==> src/rtl/crc16_frame_sched.sv <==
// crc16_frame_sched
// Round-robin front end for a bit-serial CRC-16 (poly 0x1021) engine.
// Two requesters stream WORD_W-bit words; the winner owns the engine for a
// whole frame. Each word is shifted MSB-first, one bit per clock, and the
// final CRC is offered on a valid/ready result port.
//
// Build option:
//   CRC16_SCHED_INIT_ONES_EN  defined   -> per-frame seed 0xFFFF
//                             undefined -> per-frame seed 0x0000
module crc16_frame_sched #(
    parameter int WORD_W = 32
) (
    input  logic                  clk,
    input  logic                  rst_n,
    input  logic [1:0]            req_valid,
    input  logic [2*WORD_W-1:0]   req_data,
    input  logic [1:0]            req_last,
    output logic [1:0]            req_ready,
    output logic                  crc_valid,
    output logic [15:0]           crc_out,
    output logic                  crc_id,
    input  logic                  crc_ready,
    output logic                  busy
);

    localparam int CNT_W = $clog2(WORD_W);
    localparam logic [15:0] POLY = 16'h1021;
`ifdef CRC16_SCHED_INIT_ONES_EN
    localparam logic [15:0] SEED = 16'hFFFF;
`else
    localparam logic [15:0] SEED = 16'h0000;
`endif

    typedef enum logic [1:0] {
        ST_IDLE   = 2'd0,
        ST_ACCEPT = 2'd1,
        ST_SHIFT  = 2'd2,
        ST_DONE   = 2'd3
    } state_t;

    // One serial CRC step: feed bit b into register c.
    function automatic logic [15:0] crc_step(input logic [15:0] c, input logic b);
        logic fb;
        fb = c[15] ^ b;
        crc_step = {c[14:0], 1'b0} ^ (fb ? POLY : 16'h0000);
    endfunction

    // One-hot ready pattern for a given requester.
    function automatic logic [1:0] onehot(input logic sel);
        onehot = sel ? 2'b10 : 2'b01;
    endfunction

    state_t              state_r;
    logic                grant_r;
    logic                last_grant_r;
    logic                first_r;
    logic                last_r;
    logic [WORD_W-1:0]   word_r;
    logic [CNT_W-1:0]    cnt_r;
    logic [15:0]         crc_r;
    logic [1:0]          req_ready_r;
    logic                crc_valid_r;
    logic [15:0]         crc_out_r;
    logic                crc_id_r;
    logic                busy_r;

    logic                grant_sel_s;
    logic [WORD_W-1:0]   acc_word_s;
    logic                acc_valid_s;
    logic                acc_last_s;
    logic [15:0]         crc_next_s;

    // Arbitration choice and granted-requester muxing (no path to outputs).
    always_comb begin
        grant_sel_s = 1'b0;
        if (req_valid == 2'b11) begin
            grant_sel_s = ~last_grant_r;
        end else if (req_valid[1]) begin
            grant_sel_s = 1'b1;
        end else begin
            grant_sel_s = 1'b0;
        end
        if (grant_r) begin
            acc_word_s  = req_data[2*WORD_W-1:WORD_W];
            acc_valid_s = req_valid[1];
            acc_last_s  = req_last[1];
        end else begin
            acc_word_s  = req_data[WORD_W-1:0];
            acc_valid_s = req_valid[0];
            acc_last_s  = req_last[0];
        end
        crc_next_s = crc_step(crc_r, word_r[WORD_W-1]);
    end

    // Frame sequencer with all outputs registered from state transitions.
    always_ff @(posedge clk or negedge rst_n) begin
        if (!rst_n) begin
            state_r      <= ST_IDLE;
            grant_r      <= 1'b0;
            last_grant_r <= 1'b1;
            first_r      <= 1'b0;
            last_r       <= 1'b0;
            word_r       <= {WORD_W{1'b0}};
            cnt_r        <= {CNT_W{1'b0}};
            crc_r        <= SEED;
            req_ready_r  <= 2'b00;
            crc_valid_r  <= 1'b0;
            crc_out_r    <= 16'h0000;
            crc_id_r     <= 1'b0;
            busy_r       <= 1'b0;
        end else begin
            case (state_r)
                ST_IDLE: begin
                    if (|req_valid) begin
                        grant_r     <= grant_sel_s;
                        first_r     <= 1'b1;
                        req_ready_r <= onehot(grant_sel_s);
                        busy_r      <= 1'b1;
                        state_r     <= ST_ACCEPT;
                    end
                end
                ST_ACCEPT: begin
                    // Frame stays granted while the owner withholds valid.
                    if (acc_valid_s) begin
                        word_r      <= acc_word_s;
                        last_r      <= acc_last_s;
                        cnt_r       <= {CNT_W{1'b0}};
                        first_r     <= 1'b0;
                        req_ready_r <= 2'b00;
                        if (first_r) begin
                            crc_r <= SEED;
                        end
                        state_r     <= ST_SHIFT;
                    end
                end
                ST_SHIFT: begin
                    crc_r  <= crc_next_s;
                    word_r <= {word_r[WORD_W-2:0], 1'b0};
                    cnt_r  <= cnt_r + CNT_W'(1);
                    if (cnt_r == CNT_W'(WORD_W - 1)) begin
                        if (last_r) begin
                            crc_valid_r <= 1'b1;
                            crc_out_r   <= crc_next_s;
                            crc_id_r    <= grant_r;
                            state_r     <= ST_DONE;
                        end else begin
                            req_ready_r <= onehot(grant_r);
                            state_r     <= ST_ACCEPT;
                        end
                    end
                end
                ST_DONE: begin
                    if (crc_ready) begin
                        crc_valid_r  <= 1'b0;
                        last_grant_r <= grant_r;
                        busy_r       <= 1'b0;
                        state_r      <= ST_IDLE;
                    end
                end
                default: begin
                    state_r     <= ST_IDLE;
                    req_ready_r <= 2'b00;
                    crc_valid_r <= 1'b0;
                    busy_r      <= 1'b0;
                end
            endcase
        end
    end

    assign req_ready = req_ready_r;
    assign crc_valid = crc_valid_r;
    assign crc_out   = crc_out_r;
    assign crc_id    = crc_id_r;
    assign busy      = busy_r;

endmodule

==> config.mk <==
export PLATFORM = ihp-sg13g2
export DESIGN_NAME = crc16_frame_sched
export DESIGN_NICKNAME = d
export VERILOG_FILES = /design/src/rtl/crc16_frame_sched.sv
export SDC_FILE = /design/constraint.sdc
export NUM_CORES = 1
export LEC_CHECK = 0
export ABC_CLOCK_PERIOD_IN_PS = 3150
export BUFFER_PORTS_ARGS = -buffer_cell sg13g2_buf_4
export CORE_MARGIN = 25
export CORE_UTILIZATION = 50
export CTS_CLUSTER_SIZE = 4
export DETAILED_ROUTE_END_ITERATION = 8
export PLACE_DENSITY_LB_ADDON = 0.08
export SYNTH_ARGS = -nofsm -noshare
export SYNTH_HDL_FRONTEND = slang
export SYNTH_SLANG_ARGS = --single-unit
==> constraint.sdc <==
create_clock -name clk -period 3.15 [get_ports clk]
set_clock_uncertainty 0.05 [all_clocks]
set_input_delay 0.4725 -clock clk [delete_from_list [all_inputs] [get_ports clk]]
set_output_delay 0.4725 -clock clk [all_outputs]
set_load 0.005 [all_outputs]
* After elaboration in Yosys (flattened, before gate mapping) *
Cells that the tools add are included.

storage, ports and cells
  output and inout bits = 21
  register bits after elaboration = 80
  bits of input ports = 71
  memory bits (read-only) = 0
  memory bits (writable) = 0
  memories kept = 0
  latch bits = 0
  word-level logic and storage cells = 81

cells by class
  bitwise gates (word level) = 3
  div/mod/pow operators = 0
  shifts and indexed selects = 0
  magnitude comparators = 0
  add/subtract/negate cells = 1
  reduce and logical (&&, ||, !) cells = 18
  multipliers = 0
  eq/ne operators = 12
  mux-type cells = 34

operators with widths
  kind                   number
  $mux W32               2
  $pmux W32 S2           1
  $mux W16               2
  $pmux W16 S2           1
  $mux W2                11
  $xor A16 B13 Y16       1
  $ne A2 B2 Y1 const B   7
  $mux W13               1
  $reduce_and A3 Y1      4
  $pmux W5 S2            1
  $mux W1                9
  $pmux W2 S4            1
  $reduce_and A2 Y1      4
  $reduce_and A4 Y1      2
  $reduce_bool A2 Y1     4
  $eq A2 B2 Y1 const B   3
  $pmux W1 S2            3
  $pmux W2 S3            1
  $add A5 B1 Y5 const B  1
  $eq A5 B5 Y1 const B   1
  $mux W5                1
  $reduce_and A5 Y1      1
  $reduce_bool A3 Y1     1
  $eq A2 B1 Y1 const B   1
  other kinds (4)        4

* Depth between registers and ports, before layout *
Gate-level depths: netlist of run 1.

  word-level depth = 5
  gate-level depth with buffers = 7
  gate-level depth less buffers = 4

* Worst setup path before layout of run 1 *
No wires, ideal clock.

  path type = input -> register
  start = in req_valid[0]
  end = reg word_r[10]
  slack = 1.841 ns
  path buffers = 2
  cell stages on the path = 6
  arrival = 1.137 ns
  library setup time = 0.122 ns
  required time = 2.978 ns
  path through = mux2_1 -> and2_1 -> buf_4 -> buf_8 -> mux2_1 -> mux2_1

between the ends
  word-level cells in the longest chain between the ends = 3

ends and longest elaborated chain
  item                                line  text
  start, declared                     15    input logic [1:0] req_valid,
  $mux W1                             83    if (grant_r) begin
  $ne A2 B2 Y1 (no source line)       --
  $reduce_and A2 Y1 (no source line)  --
  end signal, assigned                103   word_r <= {WORD_W{1'b0}};
  end signal, assigned                125   word_r <= acc_word_s;
  end signal, assigned                138   word_r <= {word_r[WORD_W-2:0], 1'b0};
  end, declared                       58    logic [WORD_W-1:0] word_r;

Every way passes these cells.
A chain may end at the register's enable or synchronous reset.

* Worst setup path after layout of run 1 *
  start = reg grant_r
  end = reg word_r[31]

between the ends
  word-level cells in the longest chain between the ends = 3
  elaborated cells on any way between the ends = 6
  classes of those cells = 1 x eq/ne; 4 x mux; 1 x reduce/logical

ends and longest elaborated chain
  item                                               line  text
  start, declared                                    54    logic grant_r;
  start signal, assigned                             115   grant_r <= grant_sel_s;
  $mux W32 or $mux W1 (tied branches)                83
  $mux W32 or $ne A2 B2 Y1 (tied branches)           --
  $pmux W32 S2 or $reduce_and A2 Y1 (tied branches)  --

Several ways; a longest one is shown, not always the timed one. The select of a mux whose other input is x is not followed.

==> results of run 1 <==
## layer usage
| metal | share of wire | global-route usage | vias to the layer above |
|---|---|---|---|
| Metal4 | 0.0054 | 0 | 0 |
| Metal5 | 0 | 0 | - |
| Metal3 | 0.44 | 0.105 | 12 |
| Metal2 | 0.55 | 0.165 | 1288 |
| Metal1 | - | - | 1564 |
## worst max-delay path by stage
stage | startpoint | endpoint | slack [ps] | cells after the start
floorplan | req_valid[0] | word_r[10]$_DFFE_PN0P_ | 1840 | 6
global placement | req_valid[0] | word_r[1]$_DFFE_PN0P_ | 1480 | 6
detailed placement | req_valid[1] | word_r[4]$_DFFE_PN0P_ | 1430 | 6
CTS | grant_r$_DFFE_PN0P_ | word_r[31]$_DFFE_PN0P_ | 1520 | 7
global route | grant_r$_DFFE_PN0P_ | word_r[31]$_DFFE_PN0P_ | 1370 | 7
finish | grant_r$_DFFE_PN0P_ | word_r[31]$_DFFE_PN0P_ | 1550 | 7
## critical path: stages, from the launching register on
cell,delay (ps)
dfrbpq_1,250
buf_1,190
buf_1,200
buf_1,180
buf_1,170
buf_1,180
o21ai_1,110
a221oi_1,140
## final cells by class
class                           count  area, um^2
Clock buffer                       17         392
Fill cell                         671        5060
Inverter                           12        65.3
Multi-Input combinational cell    238        2820
Sequential cell                    80        3920
Timing Repair Buffer              134        1640
## report_power, final
group	switching [mW]	total, mW	internal (mW)
registers	0.128	1.99	1.86
clock network	0.249	0.631	0.382
logic	0.491	1.03	0.539
## cell usage in the layout, fill, tap and decap left out, drive strengths merged
cell type and instances:
a21o 20, a21oi 8, a221oi 19, and2 16
and4 2, buf 151, dfrbpq 80, inv 12
mux2 55, nand2 12, nand2b 21, nand3 7
nor2 20, nor2b 14, o21ai 38, or2 1
or3 1, xnor2 3, xor2 1
## registers in the layout (all words and copies together), names as in the netlist
signal,cells
last_r,1
state_r,2
crc_id,1
last_grant_r,1
crc_out,16
req_ready,2
first_r,1
crc_valid,1
busy,1
word_r,32
cnt_r,5
grant_r,1
crc_r,16
## cells by family (layout without fill, tap and decap cells)
kind of cell,after synthesis,in the layout,synth area share
AND/OR/NAND/NOR,94,94,0.115
AO/OA/AOI/OAI,85,85,0.134
XOR/XNOR,4,4,0.00819
buffers and inverters,36,163,0.0489
flip-flops,80,80,0.553
multiplexers,55,55,0.141
## stage by stage
| stage | std cells | area (um^2) |
|---|---|---|
| floorplan | 354 | 7090 |
| global placement | 464 | 8440 |
| detailed placement | 464 | 8440 |
| CTS | 481 | 8830 |
| global route | 481 | 8830 |
| finish | 481 | 8830 |
==> flow_summary.ini, run 1 <==
[outcome]
status = finished, violations left
violations = fanout limit

[sta]
finalSetupViolCount = 0
max_freq_mhz = 623
rsz0062_at_grt = no
slew_headroom = 0.901
setup_slack_ps = 1550
whs_ps = 243
period_share = 0.509
drv_fanout = 1
drv_slew = 0
min_period_ps = 1600
worst_pin_slew_ps = 248
final_hold_viol_count = 0
final.setup.tns_ps = 0

[routing]
ant_nets = 0
wl_metal2_um = 7360
drc_errors = 0
dr.pass1.iters = 4
finalWirelength_um = 13300
post_drt_wl_per_cell_um = 27.6
drtIter0Drc = 142
via_per_inst = 5.95
routed-wl-metal3_um = 5830
vias = 2864
dr_wl_metal4_um = 72

[power]
power_density_nw_per_um2 = 413
finalPower_mw = 3.65
p_leak_nw = 383
max-vdd-ir-drop_mv = 4.98

[worst_setup_path]
ff2ff_path_depth = 7
timing.critical_path.from_type = flip-flop
cp.arrival_ps = 1740
worstReg2RegStart = grant_r$_DFFE_PN0P_
r2r_slack_ps = 1550
required_ps = 3290
rr_endpoint = word_r[31]$_DFFE_PN0P_
path_class = reg -> reg
crit_path_end_kind = flip-flop
cp_max_fo = 8

[finish]
antenna_cells = 0
area_growth_pct = 24.7
nNetsFinal = 554
postLayoutCoreUtil = 0.636
drive_above_1_share = 0.233

[yosys]
synth.area.top_cells = dfrbpq_1, mux2_1, o21ai_1, a221oi_1, a21o_1
ys_seq_elements = 80
synth_ff_type = dfrbpq_1
syn_area_per_cell_um2 = 20.0
yosysWarnings = 1
yosysUniqueCellTypes = 24
synth_commonest_cells = dfrbpq_1, mux2_1, o21ai_1
synth_top_area_frac = 0.553
synth_nets = 425
synth_area_um2 = 7090
synth_top_cell_by_area = dfrbpq_1
synth_seq_area_share = 0.553
synthMostInstantiatedCell = dfrbpq_1
netlist_instances = 354

[floorplan]
tap-cell-count = 0
die_y_um = 169
die_w_um = 169
die_area_um2 = 28600
start_util = 0.510
core_um2 = 13900
fp-row-count = 31
ios = 92

[cts]
clk_latency_ps = 330
cts_buffer_depth = 2
cts.htree.levels = 4
cts_sinks = 80
cts_resized = 0
cts_made_buffers = 17
clk_pin_slew_ps = 30
cts_tree = done
cts-root-buf = buf_4
cts_setup_buffers = 0
hold_buffers = 0

[hold_path]
hold_class = reg -> reg
hold_end = word_r[0]$_DFFE_PN0P_
hold_path_depth = 2
holdCritStartpoint = word_r[0]$_DFFE_PN0P_

[placed_design]
numPortBuffers = 91
dp_hpwl_um = 10800
gp_congestion = 0.509
dp_slack_ps = 1430

[global_route]
antenna_found_initial = 0
grt_overflow = 0
grt_pass1_wl_um = 21400
grt_max_degree = 17
grt.total_usage = 0.0658
grt_pass1_vias = 3225

[job]
max_cap_viol_count = 0
Power figures use the tool's default switching activity.
==> run 2: changes to the inputs <==
- ABC_CLOCK_PERIOD_IN_PS: 3150 -> 1400
- CORE_UTILIZATION: 50 -> 49
- clock period: 3.15 -> 1.4 ns (I/O delays scaled with it)
==> run 2 against run 1 <==
  * Core utilization is 0.38 points higher
  * Maximum frequency rose by 27%
  * Clock power up 120%
  * Non-clock buffer count up 14
  * Cell count grew 2.9%
  * Die area is 1.4% higher
  * Register-to-register slack lost 1400 ps
  * Critical path depth is 2 lower
  * Global-route usage hardly changed
  * The flow still finishes with violations (fanout limit)
  * Via count is 4.3% higher
==> flow_summary.ini, run 2 (synthesized netlist as in run 1, its figures left out) <==
[job]
max_cap_viol_count = 0

[finish]
final_cells = 495
largest_reg_flops = 32
postLayoutCoreUtil = 0.640
final_common_cell = buf_4
layout_common_cells = buf_4, dfrbpq_1, mux2_1
area_growth_pct = 26.4
drive_above_1_share = 0.253
largest_register = word_r
antenna_cells = 0
nNetsFinal = 568

[placed_design]
numPortBuffers = 91
gp_congestion = 0.505
dp_slack_ps = 96.1
dp_hpwl_um = 10800
placedCellCount = 478

[floorplan]
die_area_um2 = 29000
fp-row-count = 31
core_um2 = 14000
die_w_um = 170
ios = 92
tap-cell-count = 0
start_util = 0.506
die_y_um = 170

[sta]
setup_slack_ps = 137
final.setup.tns_ps = 0
max_freq_mhz = 792
slew_headroom = 0.911
rsz0062_at_grt = no
min_period_ps = 1260
final_hold_viol_count = 0
finalSetupViolCount = 0
drv_slew = 0
drv_fanout = 1
period_share = 0.902
worst_pin_slew_ps = 223

[cts]
cts_made_buffers = 17
cts-root-buf = buf_4
hold_buffers = 0
cts_sinks = 80
cts.htree.levels = 4
clk_latency_ps = 330
cts_buffer_depth = 2
clk_pin_slew_ps = 30
cts_tree = done

[power]
p_switching_mw = 1.99
p_leak_nw = 388
comb_power_share = 0.292
p_int_mw = 6.31
power_density_nw_per_um2 = 926
netSwitchingFraction = 0.239
finalPower_mw = 8.29
pwr-share-seq = 0.538
clkPwrFrac = 0.171
max-vdd-ir-drop_mv = 9.34

[global_route]
grt.total_usage = 0.0659
grt_overflow = 0
grt_pass1_wl_um = 21700
antenna_found_initial = 0
grt_pass1_vias = 3327
grt_max_degree = 17

[routing]
vias = 2988
ant_nets = 0
post_drt_wl_per_cell_um = 27.2
dr.pass1.iters = 4
finalWirelength_um = 13400
via_per_inst = 6.04
drc_errors = 0
drtIter0Drc = 150

[worst_setup_path]
timing.critical_path.from_type = flip-flop
required_ps = 1560
cp_max_fo = 8
cp.arrival_ps = 1420
crit_path_end_kind = flip-flop
path_class = reg -> reg

[outcome]
violations = fanout limit
status = finished, violations left

[hold_path]
hold_class = in -> reg
==> run 2: changes by cell type in the layout (fill, tap and decap cells not counted) <==
cell	delta
and2_2	+1
buf_2	+12
and2_1	-1
buf_1	+2
==> run 2: final timing paths <==
path | end | cells past startpoint | slack, ps | from
max | word_r[2]$_DFFE_PN0P_ | 5 | 140 | state_r[0]$_DFFE_PN0P_
min reg2reg | last_grant_r$_DFFE_PN1P_ | 2 | 240 | last_grant_r$_DFFE_PN1P_
min | word_r[13]$_DFFE_PN0P_ | 3 | 60 | req_data[13]
max in group asynchronous | word_r[29]$_DFFE_PN0P_ | 3 | 830 | rst_n
min in group asynchronous | first_r$_DFFE_PN0P_ | 2 | 170 | rst_n
max reg2reg | word_r[2]$_DFFE_PN0P_ | 5 | 140 | state_r[0]$_DFFE_PN0P_
==> run 2: layout make-up <==
cell class,count,area [um^2]
fillers,668,5050
inverters,12,65.3
repair buffers,148,1760
clock buffers,17,392
multi-input cells,238,2820
flip-flops and latches,80,3920
==> run 2: routing by layer <==
metal	routed length, um	share of wire	up-vias	GRT usage
Metal5	29	0.0022	-	0
Metal4	202	0.015	2	0
Metal3	5890	0.44	37	0.106
Metal2	7330	0.54	1351	0.164
Metal1	-	-	1598	-
==> run 2: power groups by stage <==
stage	registers, mW	clock network (mW)	logic (mW)
2_1_floorplan	4.40	0	1.85
3_3_place_gp	4.48	0	2.35
3_5_place_dp	4.49	0	2.41
4_1_cts	4.46	1.44	2.44
5_1_grt	4.53	1.53	2.72
6_report	4.46	1.41	2.42
==> run 2: repair_timing <==
action / 4_1_cts / 5_1_grt
setup endpoints to repair: 0 / 1
gates resized for setup: 0 / 1
setup buffers: 0 / 0
endpoints found under the hold margin: 0 / 0
==> run 2: stage by stage <==
step / instance area, um^2 / hold slack (ps)
floorplan: 7090 / 214
global placement: 8570 / 234
detailed placement: 8570 / 236
CTS: 8960 / 54.8
global route: 8960 / 49.4
finish: 8960 / 60.3
==> run 2: critical path: stages (launching register included) <==
cell and delay, ps:
dfrbpq_1 220, nor2b_1 190, and2_2 200, buf_2 180, mux2_1 200, mux2_1 110
==> run 3: changes to the inputs <==
- CORE_UTILIZATION: 49 -> 30
==> run 3 against run 2 <==
  * The run still ends with fanout limit unresolved
  * Combinational power increased by 3%
  * Sequential power about the same
  * Clock power increased by 72%
  * Hold slack improved by 19 ps
  * Critical path type unchanged
  * Critical endpoint is now cnt_r[2]$_DFFE_PN0P_
==> flow_summary.ini, run 3 (synthesized netlist as in run 1, its figures left out) <==
[global_route]
grt_pass1_wl_um = 23100
grt_pass1_vias = 3336
grt_max_degree = 17
grt.total_usage = 0.0494
grt_overflow = 0
antenna_found_initial = 0

[power]
power_density_nw_per_um2 = 1000
p_leak_nw = 936
p_int_mw = 7.23
comb_power_share = 0.266
pwr-share-seq = 0.475
p_switching_mw = 2.17
netSwitchingFraction = 0.231
max-vdd-ir-drop_mv = 13.2
clkPwrFrac = 0.259

[worst_setup_path]
cp.arrival_ps = 1390
path_class = reg -> reg
critPathMaxStageDelay_ps = 230
crit_top_cell = buf_1
crit_path_end_kind = flip-flop
cp_max_fo = 8
crit_chain = nor2b_2, buf_1, buf_1, nand3_1, o21ai_1
required_ps = 1520
r2r_slack_ps = 120
critPathSlowestCell = dfrbpq_1
timing.critical_path.from_type = flip-flop

[outcome]
status = finished, violations left
violations = fanout limit

[cts]
cts_setup_buffers = 0
cts_made_buffers = 17
clk_pin_slew_ps = 30
cts_buffer_depth = 2
cts_resized = 0
cts_tree = done
cts.htree.levels = 4
cts-root-buf = buf_8
cts_sinks = 80
hold_buffers = 0
clk_latency_ps = 290

[finish]
nFillCells = 1408
antenna_cells = 0
drive_above_1_share = 0.245
final_area_um2 = 9370
final_common_cell = buf_4
layout_common_cells = buf_4, dfrbpq_1, mux2_1
largest_reg_flops = 32
nNetsFinal = 570
postLayoutCoreUtil = 0.405
area_growth_pct = 32.2
largest_register = word_r

[routing]
drc_errors = 0
post_drt_wl_per_cell_um = 29.5
ant_nets = 0
via_per_inst = 5.77
vias = 2869
finalWirelength_um = 14700
dr.pass1.iters = 4
drtIter0Drc = 107

[sta]
final.setup.tns_ps = 0
max_freq_mhz = 782
drv_slew = 0
final_hold_viol_count = 0
whs_ps = 79.5
rsz0062_at_grt = no
worst_pin_slew_ps = 263
drv_fanout = 1
finalSetupViolCount = 0
period_share = 0.913
min_period_ps = 1280
slew_headroom = 0.895

[placed_design]
dp_hpwl_um = 11800
gp_congestion = 0.531
numPortBuffers = 91
place_area_um2 = 8620

[floorplan]
fp-row-count = 40
core_um2 = 23200
start_util = 0.306
die_area_um2 = 41500
ios = 92
tap-cell-count = 0
die_w_um = 204
die_y_um = 204

[hold_path]
hold_class = in -> async

[job]
max_cap_viol_count = 0
-- run 3: changes by cell type in the layout (fill, tap and decap cells not counted), sizes merged --
cell / delta
buf: +2
-- run 3: worst paths after layout --
check	from	endpoint	cells past startpoint
worst max-delay path	state_r[1]$_DFFE_PN0P_	cnt_r[2]$_DFFE_PN0P_	5
worst min register to register	last_grant_r$_DFFE_PN1P_	last_grant_r$_DFFE_PN1P_	2
worst max register to register	state_r[1]$_DFFE_PN0P_	cnt_r[2]$_DFFE_PN0P_	5
worst min-delay path	rst_n	word_r[0]$_DFFE_PN0P_	1
max in group asynchronous	rst_n	word_r[17]$_DFFE_PN0P_	3
min in group clk	req_data[15]	word_r[15]$_DFFE_PN0P_	3
-- run 3: cell type report --
type	count	area [um^2]	area share
inverter	12	65.3	0.00697
multi-input combinational	238	2820	0.301
sequential	80	3920	0.418
timing repair buffer	150	1820	0.194
clock buffer	17	749	0.0800
-- run 3: critical path, delay by kind of cell, from the launching register on --
family          cells  cell delay (ps)
buf+inv             2              440
simple gates        2              340
flops               1              230
compound gates      1               80
-- run 3: layer usage --
| layer | vias to the layer above | track usage | wire [um] |
|---|---|---|---|
| Metal2 | 1261 | 0.120 | 8120 |
| Metal4 | 0 | 0 | 83 |
| Metal3 | 10 | 0.0814 | 6470 |
| Metal1 | 1598 | - | - |
| Metal5 | - | 0 | 0 |
-- run 3: through the flow --
stage | cells | worst slack, ps | power [mW]
finish | 497 | 122 | 9.40
floorplan | 354 | 272 | 6.25
CTS | 497 | 113 | 9.53
detailed placement | 480 | 119 | 7.05
global placement | 480 | 144 | 7.02
global route | 497 | 7.82 | 9.93
-- run 3: power by group through the flow --
stage          registers [mW]  clock network (mW)  logic [mW]
6_report                 4.47                2.43        2.50
5_1_grt                  4.54                2.58        2.81
4_1_cts                  4.48                2.49        2.56
3_5_place_dp             4.50                   0        2.55
3_3_place_gp             4.50                   0        2.52
2_1_floorplan            4.40                   0        1.85
